**src/rtl/lfsr_prng.sv**
```systemverilog
// lfsr_prng: parametrised Fibonacci LFSR random word source with valid/ready output and reseed
module lfsr_prng #(
    parameter int               WIDTH        = 32,
    parameter int               OUT_W        = 8,
    parameter logic [WIDTH-1:0] DEFAULT_SEED = WIDTH'(64'hDEAD_BEEF),
    parameter int               CNT_W        = 16
) (
    input  logic             clk_i,
    input  logic             rst_ni,
    input  logic             seed_load_i,
    input  logic [WIDTH-1:0] seed_i,
    output logic [OUT_W-1:0] d_o,
    output logic             valid_o,
    input  logic             ready_i,
    output logic             zero_fix_o,
    output logic [CNT_W-1:0] count_o
);
    localparam logic [63:0] TAPS_ALL =
        (WIDTH == 8)  ? 64'h0000_0000_0000_00B8 :
        (WIDTH == 16) ? 64'h0000_0000_0000_D008 :
        (WIDTH == 24) ? 64'h0000_0000_00E1_0000 :
        (WIDTH == 32) ? 64'h0000_0000_8020_0003 :
                        64'hD800_0000_0000_0000;
    localparam logic [WIDTH-1:0] TAPS = TAPS_ALL[WIDTH-1:0];

    generate
        if (WIDTH != 8 && WIDTH != 16 && WIDTH != 24 && WIDTH != 32 && WIDTH != 64) begin : g_bad_width
            $error("lfsr_prng: WIDTH must be 8, 16, 24, 32 or 64");
        end
        if (OUT_W < 1 || OUT_W > WIDTH) begin : g_bad_out_w
            $error("lfsr_prng: OUT_W must be in 1..WIDTH");
        end
        if (DEFAULT_SEED == '0) begin : g_bad_seed
            $error("lfsr_prng: DEFAULT_SEED must be nonzero");
        end
    endgenerate

    typedef enum logic {FILL, HOLD} state_e;

    state_e           state_q, state_d;
    logic [WIDTH-1:0] s_q, s_d, s_adv;
    logic [OUT_W-1:0] word, d_d;
    logic [CNT_W-1:0] cnt_d;
    logic             fb, zfix_d, hs, seed_zero;

    assign valid_o   = state_q == HOLD;
    assign hs        = valid_o && ready_i;
    assign seed_zero = seed_i == '0;

    // Unroll OUT_W steps: word bit i is the feedback of step i, s_adv is the state after all of them
    always_comb begin
        fb    = 1'b0;
        s_adv = s_q;
        word  = '0;
        for (int i = 0; i < OUT_W; i++) begin
            fb      = ^(s_adv & TAPS);
            word[i] = fb;
            s_adv   = {s_adv[WIDTH-2:0], fb};
        end
    end

    // Next state: seed load beats lock-up recovery, which beats word generation
    always_comb begin
        state_d = state_q;
        s_d     = s_q;
        d_d     = d_o;
        zfix_d  = 1'b0;
        cnt_d   = count_o + CNT_W'(hs);
        if (seed_load_i) begin
            s_d     = seed_zero ? DEFAULT_SEED : seed_i;
            zfix_d  = seed_zero;
            state_d = FILL;
        end else if (s_q == '0) begin
            s_d     = DEFAULT_SEED;
            zfix_d  = 1'b1;
            state_d = FILL;
        end else if (state_q == FILL || ready_i) begin
            s_d     = s_adv;
            d_d     = word;
            state_d = HOLD;
        end
    end

    // Registers for FSM, LFSR state, output word, zero-fix pulse and handshake counter
    always_ff @(posedge clk_i) begin
        if (!rst_ni) begin
            state_q    <= FILL;
            s_q        <= DEFAULT_SEED;
            d_o        <= '0;
            zero_fix_o <= 1'b0;
            count_o    <= '0;
        end else begin
            state_q    <= state_d;
            s_q        <= s_d;
            d_o        <= d_d;
            zero_fix_o <= zfix_d;
            count_o    <= cnt_d;
        end
    end
endmodule
```
**config.mk**
```make
export PLATFORM = ihp-sg13g2
export DESIGN_NAME = lfsr_prng
export DESIGN_NICKNAME = d
export VERILOG_FILES = /design/src/rtl/lfsr_prng.sv
export SDC_FILE = /design/constraint.sdc
export NUM_CORES = 1
export LEC_CHECK = 0
export ABC_CLOCK_PERIOD_IN_PS = 1600
export BUFFER_PORTS_ARGS = -buffer_cell sg13g2_buf_2
export CAP_MARGIN = 10
export CORE_UTILIZATION = 40
export DETAILED_ROUTE_END_ITERATION = 16
export MAX_ROUTING_LAYER = Metal4
export PLACE_DENSITY = 0.63
export SYNTH_ARGS = -nofsm -noshare
export SYNTH_HDL_FRONTEND = slang
export SYNTH_SLANG_ARGS = --single-unit
export TNS_END_PERCENT = 50
```
**constraint.sdc**
```tcl
create_clock -name clk_i -period 1.6 [get_ports clk_i]
set_input_delay 0.08 -clock clk_i [delete_from_list [all_inputs] [get_ports clk_i]]
set_output_delay 0.08 -clock clk_i [all_outputs]
set_load 0.01 [all_outputs]
```
==> results of run 1 <==
[repair_timing]
item                                   in CTS  in global routing
hold buffers                               19                  0
resized for setup                           0                  4
setup buffers                               0                  0
setup endpoints to repair                   0                 11
endpoints found under the hold margin      19                  0
[stage by stage]
step	instance area, µm²	std cells
final	7894	558
after global routing	7894	558
after CTS	7869	558
after detailed placement	7134	516
after global placement	7134	516
after floorplan	6439	436
[metal layers]
layer	part of all wire, %	GRT usage (%)	wire length (µm)	up-vias
Metal5	0	-	0	-
Metal4	2.8	0.05518	376	0
Metal3	45	12.21	6056	80
Metal2	52	19.28	7104	1408
Metal1	-	-	-	1676
[state kept, by name, indices dropped and copies added, names as in the netlist]
register and count:
valid_o 1, count_o 16, s_q 32, d_o 8, zero_fix_o 1
[Yosys cell counts]
library cell	instances
xor2_1	15
buf_4	1
nand2_1	23
or3_1	2
and3_1	3
nand3_1	11
and4_1	2
dfrbpq_1	58
a21oi_1	52
o21ai_1	31
a221oi_1	2
xnor2_1	24
or4_1	1
mux2_2	1
nor3_1	19
and2_1	6
nor4_2	1
nor2b_1	1
buf_2	7
buf_1	15
nand2b_1	3
mux2_1	13
nor2_1	53
nand4_1	8
inv_1	5
tiehi	1
nor4_1	21
[power by group through the flow]
stage | clock network, mW | registers [mW] | logic [mW]
detailed placement | 0 | 2.18 | 0.719
finish | 1.19 | 2.16 | 0.760
floorplan | 0 | 2.16 | 0.484
global placement | 0 | 2.18 | 0.712
global route | 1.29 | 2.18 | 0.839
CTS | 1.22 | 2.16 | 0.749
[tightest hold or removal path: stages]
cell and delay (ns):
buf_2 0.06, nor2_1 0.05, o21ai_1 0.08
[area by class of cell]
cell class	instances	area share [%]
clock buffers	17	4.964
multi-input cells	292	37.83
flip-flops and latches	58	35.99
clock inverters	6	0.4137
repair buffers	122	15.12
inverters	5	0.3447
tie cells	58	5.332
[cell families (layout without fill, tap and decap cells)]
family,after synthesis,count (layout)
xor gates and xnor gates,39,39
buffers and inverters,28,150
DFF,58,58
other,1,58
AOI/OAI and AO/OA,85,85
muxes,14,14
and+or+nand+nor,154,154
[cell usage in the layout (no fill, tap or decap), drive strengths merged]
master and count:
nor2b 1, xnor2 24, nand2 23, or3 2, and2 6, inv 11
tiehi 58, dlygate4sd3 19, nand4 8, nand3 11, o21ai 31, nor3 19
and4 2, nor4 22, a21oi 52, xor2 15, a221oi 2, mux2 14
and3 3, dfrbpq 58, or4 1, nand2b 3, nor2 53, buf 120
[how the worst max path moves through the flow]
stage	cells past startpoint	startpoint	to	slack [ns]
after detailed placement	6	count_o[0]	count_o[15]	0.12
after CTS	6	count_o[0]	count_o[15]	0.10
after floorplan	7	count_o[0]	count_o[15]	0.28
final	6	s_q[17]	s_q[1]	0.12
after global routing	6	s_q[17]	s_q[1]	0.004
after global placement	8	s_q[21]	s_q[0]	0.14
==> impl_metrics.toml, run 1 <==
[status]
outcome = "finished, violations left"
violations = "fanout limit"

[global_routing]
grt_pass1_vias = 3332
grt_pass1_wl_mm = 21.45
overflow = 0
antenna_found_initial = 0
grt_max_degree = 17
grt.total_usage_pct = 10.66

[synth]
synthTopCellsByArea = "dfrbpq_1 47%, a21oi_1 7.8%, nor2_1 6.4%"
yosys_warnings = 1
syn_inst = 379
synth_top_area_share_pct = 47.15
synth.area.mux_share_pct = 4.246
avgSynthCellArea_um2 = 15.90
synth_top_area_cell = "dfrbpq_1"
synth_comb_area_leader = "simple AND/OR/NAND/NOR gates"
synth_simple_gate_area_share_pct = 22.55
synth_seq_cells = 58
synth_compound_area_share_pct = 12.98
synth_cell_type_count = 27
netlist_area_um2 = 6026
seq_area_frac_synth_pct = 47.15
synth-xor-area-share_pct = 9.395

[clock_network]
clock_latency_ns = 0.33
clockRootBuffer = "buf_4"
ctsLongestPathBuffers = 2
clk_pin_slew_ns = 0.03
clock-sinks = 58
h-tree-depth = 4
cts_tree = "done"
numCtsBuffers = 17

[setup_path]
path_cells = "xnor2_1, xor2_1, nand2_1, mux2_2, a221oi_1, or4_1"
slowest_stage = "xor2_1"
cp_slowest_stage_delay_ns = 0.30
worst-setup-path-type = "reg2reg"
r2r_end = "s_q[1]"
reg2reg_depth = 6
r2r_setup_slack_ns = 0.12
r2r_start = "s_q[17]"
crit_buf_inv = 0
crit_family = "XOR/XNOR gates"
worstPathRequired_ns = 1.81
crit_arrival_ns = 1.70
start_kind = "flop"
end_kind = "flop"
cp_max_fo = 7

[power_and_ir_drop]
clkPwrFrac_pct = 29.0
power.density_nw_per_um2 = 521.4
p_comb_share_pct = 18.5
p_seq_share_pct = 52.6
p_int_mw = 3.202
p_sw_share_pct = 22.19
ir_worst_vdd_uv = 11600
total_power_mw = 4.116
p_switching_mw = 0.9133
leakage_nw = 467.3

[routing]
num_vias = 3164
route.detailed.drc = 0
routedWlPerCell_um = 24.26
drtIter0Drc = 226
ant_nets = 0
wirelength_mm = 13.54
firstDrtPassIters = 4
viasPerCell = 5.670

[timing]
tightestPinTransition_ns = 0.3309
setup_ws_ns = 0.1158
skew_ns = 0.008050
drv_fanout = 1
finalMaxSlewViolations = 0
grt_setup_unrepaired = "false"
maxSlewHeadroom_pct = 86.80
holdWs_ns = 0.01737
hold_viol_final = 0
tns_ns = 0
finalSetupViolCount = 0
post-route-min-period_ns = 1.484
fmax_ghz = 0.6738
fin_crit_sh_pct = 92.76

[worst_hold_path]
min-delay-start = "seed_i[3]"
min_to = "s_q[3]"
whs_path_depth = 3
min_path_type = "in2reg"

[floorplan]
rows = 32
initial_core_util_pct = 40.70
pin_count = 62
die_area_um2 = 24880
n_tap_cell = 0
core_um2 = 14810
die_h_um = 157.7
die_x_um = 157.7

[cells_and_area]
syn_to_final_growth_pct = 31.01
n_antenna_cell = 0
n_fill_cell = 881
drive_gt1_share_pct = 16.85
ff_latch_area_um2 = 2841
multiInputGateArea_um2 = 2986
final_nets = 590
utilization_pct = 53.32

[placement]
gp_congestion = 0.6404
portBuffers = 61
dp_slack_ns = 0.1162
dpl.hpwl_mm = 10.78

[run]
cap_violations = 0
(Power assumes the default switching activity.)
==> run 2: changes to the inputs <==
--- a/config.mk
+++ b/config.mk
@@ -6,8 +6,9 @@
 export NUM_CORES = 1
 export LEC_CHECK = 0
 export ABC_CLOCK_PERIOD_IN_PS = 1600
-export BUFFER_PORTS_ARGS = -buffer_cell sg13g2_buf_2
+export BUFFER_PORTS_ARGS = -buffer_cell sg13g2_buf_4
 export CAP_MARGIN = 10
+export CORE_ASPECT_RATIO = 1.75
 export CORE_UTILIZATION = 40
 export DETAILED_ROUTE_END_ITERATION = 16
 export MAX_ROUTING_LAYER = Metal4
==> run 2 against run 1 <==
Against the previous run:
- the flow still finishes with violations (fanout limit)
- clock power increased by 73%
- final cell count down 0.54%
- via count rose by 1.2%
- utilization rose by 4.7 points
- flip-flop and latch count is the same
- die area is 1.4% higher
- sequential power about the same
- global-route usage increased by 0.42 points
- hold slack lost 0.0065 ns
- critical endpoint is now s_q[3]
==> impl_metrics.toml, run 2 (synthesized netlist as in run 1, its figures left out) <==
[timing]
tightestPinTransition_ns = 0.2868
skew_ns = 0.008831
hold_viol_final = 0
post-route-min-period_ns = 1.483
drv_fanout = 1
fin_crit_sh_pct = 92.68
maxSlewHeadroom_pct = 88.56
finalMaxSlewViolations = 0
finalSetupViolCount = 0
fmax_ghz = 0.6744
setup_ws_ns = 0.1171

[power_and_ir_drop]
total_power_mw = 5.033
p_comb_share_pct = 15.9
ir_worst_vdd_uv = 8872
power.density_nw_per_um2 = 592.8
p_sw_share_pct = 20.83
p_switching_mw = 1.048
clkPwrFrac_pct = 40.9
leakage_nw = 445.1
p_seq_share_pct = 43.2
p_int_mw = 3.984

[routing]
routedWlPerCell_um = 25.23
wl_metal4_um = 772
firstDrtPassIters = 4
num_vias = 3202
drtIter0Drc = 238
wl_metal3_mm = 5.211
route.detailed.drc = 0
wl_metal2_mm = 8.019
wirelength_mm = 14.00
ant_nets = 0
viasPerCell = 5.769

[clock_network]
clk_pin_slew_ns = 0.03
clock-sinks = 58
clock_latency_ns = 0.30
clockRootBuffer = "buf_8"
ctsLongestPathBuffers = 2
numCtsBuffers = 17
h-tree-depth = 4
cts_tree = "done"

[run]
cap_violations = 0

[placement]
portBuffers = 61
gp_congestion = 0.6326
dpl_cell_area_um2 = 7542
dpl.hpwl_mm = 11.53
dp_slack_ns = 0.07453
dp.cells = 522

[setup_path]
end_kind = "flop"
path_cells = "nor4_1, nand4_1, o21ai_1, buf_2, nor2_1, buf_4, buf_1, a21oi_1, o21ai_1"
crit_buf_inv = 3
worstPathRequired_ns = 1.77
start_kind = "flop"
cp_slowest_stage_delay_ns = 0.23
cp_max_fo = 8
slowest_stage = "nor4_1"
crit_arrival_ns = 1.65
crit_family = "simple AND/OR/NAND/NOR gates"
crit_top_cell = "o21ai_1"
worst-setup-path-type = "reg2reg"

[floorplan]
pin_count = 62
core_um2 = 14630
die_x_um = 127.8
n_tap_cell = 0
rows = 42
die_area_um2 = 25220
die_h_um = 197.4
initial_core_util_pct = 41.18

[cells_and_area]
n_antenna_cell = 0
final_nets = 587
final_common_cell = "buf_4"
ff_latch_area_um2 = 2841
largest_reg_flops = 32
n_fill_cell = 794
reg.largest.list = "s_q: 32 flops, count_o: 16 flops, d_o: 8 flops"
top_register = "s_q"
final_area_um2 = 8490
fin_cells = 555
final_cell_mix = "64 x buf_4, 58 x dfrbpq_1, 58 x tiehi"
multiInputGateArea_um2 = 2985
drive_gt1_share_pct = 16.58
syn_to_final_growth_pct = 40.89

[global_routing]
grt_max_degree = 17
grt_pass1_wl_mm = 21.69
grt.total_usage_pct = 11.09
overflow = 0
antenna_found_initial = 0
grt_pass1_vias = 3229

[worst_hold_path]
min_path_type = "in2reg"

[status]
violations = "fanout limit"
outcome = "finished, violations left"
run 2: cell count changes in the layout (fill, tap and decap cells not counted), sizes merged:
cell / delta
buf: +9
dlygate4sd3: -12
run 2: cell type report:
type                            count  share of cell area (%)
Multi-Input combinational cell    292                   35.16
Sequential cell                    58                   33.47
Timing Repair Buffer              119                   16.88
Clock buffer                       17                   8.827
Tie cell                           58                   4.958
Clock inverter                      6                  0.3847
Inverter                            5                  0.3206
run 2: metal layers:
layer   up-vias  share of wire, %  global-route usage (%)
Metal2     1432                57                   22.73
Metal1     1684                 -                       -
Metal4        0               5.5                  0.1274
Metal3       86                37                   10.54
Metal5        -                 0                       -
run 2: path summary, 6_finish.rpt:
path / cells after the start / start / slack, ns / endpoint
setup / recovery: 9 / s_q[14] / 0.12 / s_q[3]
hold / removal: 3 / seed_i[18] / 0.01 / s_q[18]
setup reg to reg: 9 / s_q[14] / 0.12 / s_q[3]
hold reg to reg: 2 / d_o[5] / 0.31 / d_o[5]
run 2: timing repair:
action	in CTS	in global routing
setup endpoints to repair	0	26
hold buffers	4	3
endpoints found under the hold margin	4	3
gates resized for setup	0	3
setup buffers	0	3
run 2: stage by stage:
step | TNS, ns | utilization, % | hold WS [ns]
2_1_floorplan | 0 | - | 0.2004
3_3_place_gp | 0 | 51.55 | 0.2933
3_5_place_dp | 0 | 51.55 | 0.2986
4_1_cts | 0 | 57.34 | 0.001226
5_1_grt | -0.005498 | 58.02 | 0.001373
6_report | 0 | 58.02 | 0.01089
run 2: power groups by stage:
| stage | clock network (mW) | registers (mW) | logic, mW |
|---|---|---|---|
| 6_report | 2.06 | 2.17 | 0.801 |
| 4_1_cts | 2.09 | 2.17 | 0.782 |
| 3_5_place_dp | 0 | 2.19 | 0.774 |
| 5_1_grt | 2.15 | 2.19 | 0.880 |
| 3_3_place_gp | 0 | 2.19 | 0.761 |
| 2_1_floorplan | 0 | 2.16 | 0.484 |
run 2: worst register-to-register path, stage by stage, from the launching register on:
cell and delay, ns:
dfrbpq_1 0.22, nor4_1 0.23, nand4_1 0.16, o21ai_1 0.15, buf_2 0.13, nor2_1 0.06, buf_4 0.11, buf_1 0.13
a21oi_1 0.11, o21ai_1 0.06
==> run 3: changes to the inputs <==
--- a/config.mk
+++ b/config.mk
@@ -10,6 +10,7 @@
 export CAP_MARGIN = 10
 export CORE_ASPECT_RATIO = 1.75
 export CORE_UTILIZATION = 40
+export CTS_BUF_LIST = sg13g2_buf_8
 export DETAILED_ROUTE_END_ITERATION = 16
 export MAX_ROUTING_LAYER = Metal4
 export PLACE_DENSITY = 0.63
==> run 3 against run 2 <==
Against the previous run:
- the run still ends with fanout limit unresolved
- critical endpoint unchanged
- critical path depth unchanged
- first-iteration DRC count decreased by 14%
- sequential power about the same
- final cell count is 1.3% lower
- clock skew down 0.0042 ns
- largest power group unchanged
- non-clock buffer count down 7
- largest cell class unchanged
- sequential share of layout area grew 1.9 points
- register-to-register slack is essentially flat
- combinational power down 2%
- die area did not move
- flip-flop and latch count stayed put
- hold slack gained 0.057 ns
==> impl_metrics.toml, run 3 (synthesized netlist as in run 1, its figures left out) <==
[global_routing]
grt_max_degree = 17
overflow = 0
antenna_found_initial = 0
grt.total_usage_pct = 11.02
grt_pass1_wl_mm = 21.51
grt_pass1_vias = 3205

[timing]
post-route-min-period_ns = 1.471
drv_fanout = 1
holdWs_ns = 0.06790
tightestPinTransition_ns = 0.2866
finalSetupViolCount = 0
grt_setup_unrepaired = "false"
fin_crit_sh_pct = 91.94
fmax_ghz = 0.6798
tns_ns = 0
hold_viol_final = 0
setup_ws_ns = 0.1289
maxSlewHeadroom_pct = 88.57
finalMaxSlewViolations = 0
skew_ns = 0.004679

[routing]
num_vias = 3141
ant_nets = 0
routedWlPerCell_um = 25.34
firstDrtPassIters = 4
route.detailed.drc = 0
drtIter0Drc = 205
wirelength_mm = 13.89
viasPerCell = 5.732

[power_and_ir_drop]
leakage_nw = 459.3
ir_worst_vdd_uv = 8431
power.density_nw_per_um2 = 519.4
total_power_mw = 4.169

[clock_network]
cts_tree = "done"
clock-sinks = 58
ctsLongestPathBuffers = 2
ctsHoldBuffers = 0
clockRootBuffer = "buf_8"
numCtsBuffers = 17
h-tree-depth = 4
clock_latency_ns = 0.23
clk_pin_slew_ns = 0.03

[floorplan]
initial_core_util_pct = 41.18
die_x_um = 127.8
die_area_um2 = 25220
n_tap_cell = 0
rows = 42
pin_count = 62
core_um2 = 14630
die_h_um = 197.4

[cells_and_area]
syn_to_final_growth_pct = 33.21
final_common_cell = "buf_4"
fin_cells = 548
utilization_pct = 54.86
reg.largest.list = "s_q: 32 flops, count_o: 16 flops, d_o: 8 flops"
final_area_um2 = 8027
final_nets = 580
final_cell_mix = "64 x buf_4, 58 x dfrbpq_1, 58 x tiehi"
top_register = "s_q"
largest_reg_flops = 32
drive_gt1_share_pct = 16.79
n_antenna_cell = 0

[worst_hold_path]
min-delay-start = "seed_i[0]"
min_path_type = "in2reg"
min_to = "s_q[0]"
whs_path_depth = 3

[placement]
dpl_cell_area_um2 = 7542
dp_slack_ns = 0.07453
dpl.hpwl_mm = 11.53
gp_congestion = 0.6326
portBuffers = 61
dp.cells = 522

[setup_path]
r2r_setup_slack_ns = 0.13
r2r_end = "s_q[3]"
cp_max_fo = 8
startpoint = "s_q[14]"
reg2reg_depth = 9
r2r_start = "s_q[14]"
worstPathRequired_ns = 1.70
end_kind = "flop"
worst-setup-path-type = "reg2reg"
crit_arrival_ns = 1.57
start_kind = "flop"

[run]
cap_violations = 0

[status]
violations = "fanout limit"
outcome = "finished, violations left"
-- run 3: worst max-delay path, cell delays in order (launching register included) --
cell,delay (ns)
dfrbpq_1,0.22
nor4_1,0.23
nand4_1,0.16
o21ai_1,0.15
buf_2,0.13
nor2_1,0.06
buf_4,0.11
buf_1,0.12
a21oi_1,0.11
o21ai_1,0.06
-- run 3: area by class of cell --
class                      instances  area, µm²
clock buffer                      17      401.0
fill                             832       6604
multi-input combinational        292       2985
inverter                           5      27.22
timing repair buffer             112       1319
clock inverter                     6      32.66
tie                               58      420.9
sequential                        58       2841
-- run 3: layer usage --
metal	wire length (µm)	global-route usage, %	up-vias
Metal5	0	-	-
Metal4	948	0.2365	0
Metal3	5227	10.62	103
Metal2	7711	22.33	1375
Metal1	-	-	1663
-- run 3: what timing repair did --
action	4_1_cts	5_1_grt
setup buffers	0	3
gates resized for setup	0	3
setup endpoints to repair	0	28
-- run 3: how the worst max path moves through the flow --
stage	endpoint	cells after the start
2_1_floorplan	count_o[15]	7
3_3_place_gp	s_q[15]	7
3_5_place_dp	s_q[15]	7
4_1_cts	s_q[15]	7
5_1_grt	s_q[0]	8
6_report	s_q[3]	9
-- run 3: report_power, final --
group | internal [mW] | switching (mW)
clock network | 0.781 | 0.429
logic | 0.382 | 0.405
registers | 2.09 | 0.0823
total | 3.25 | 0.917
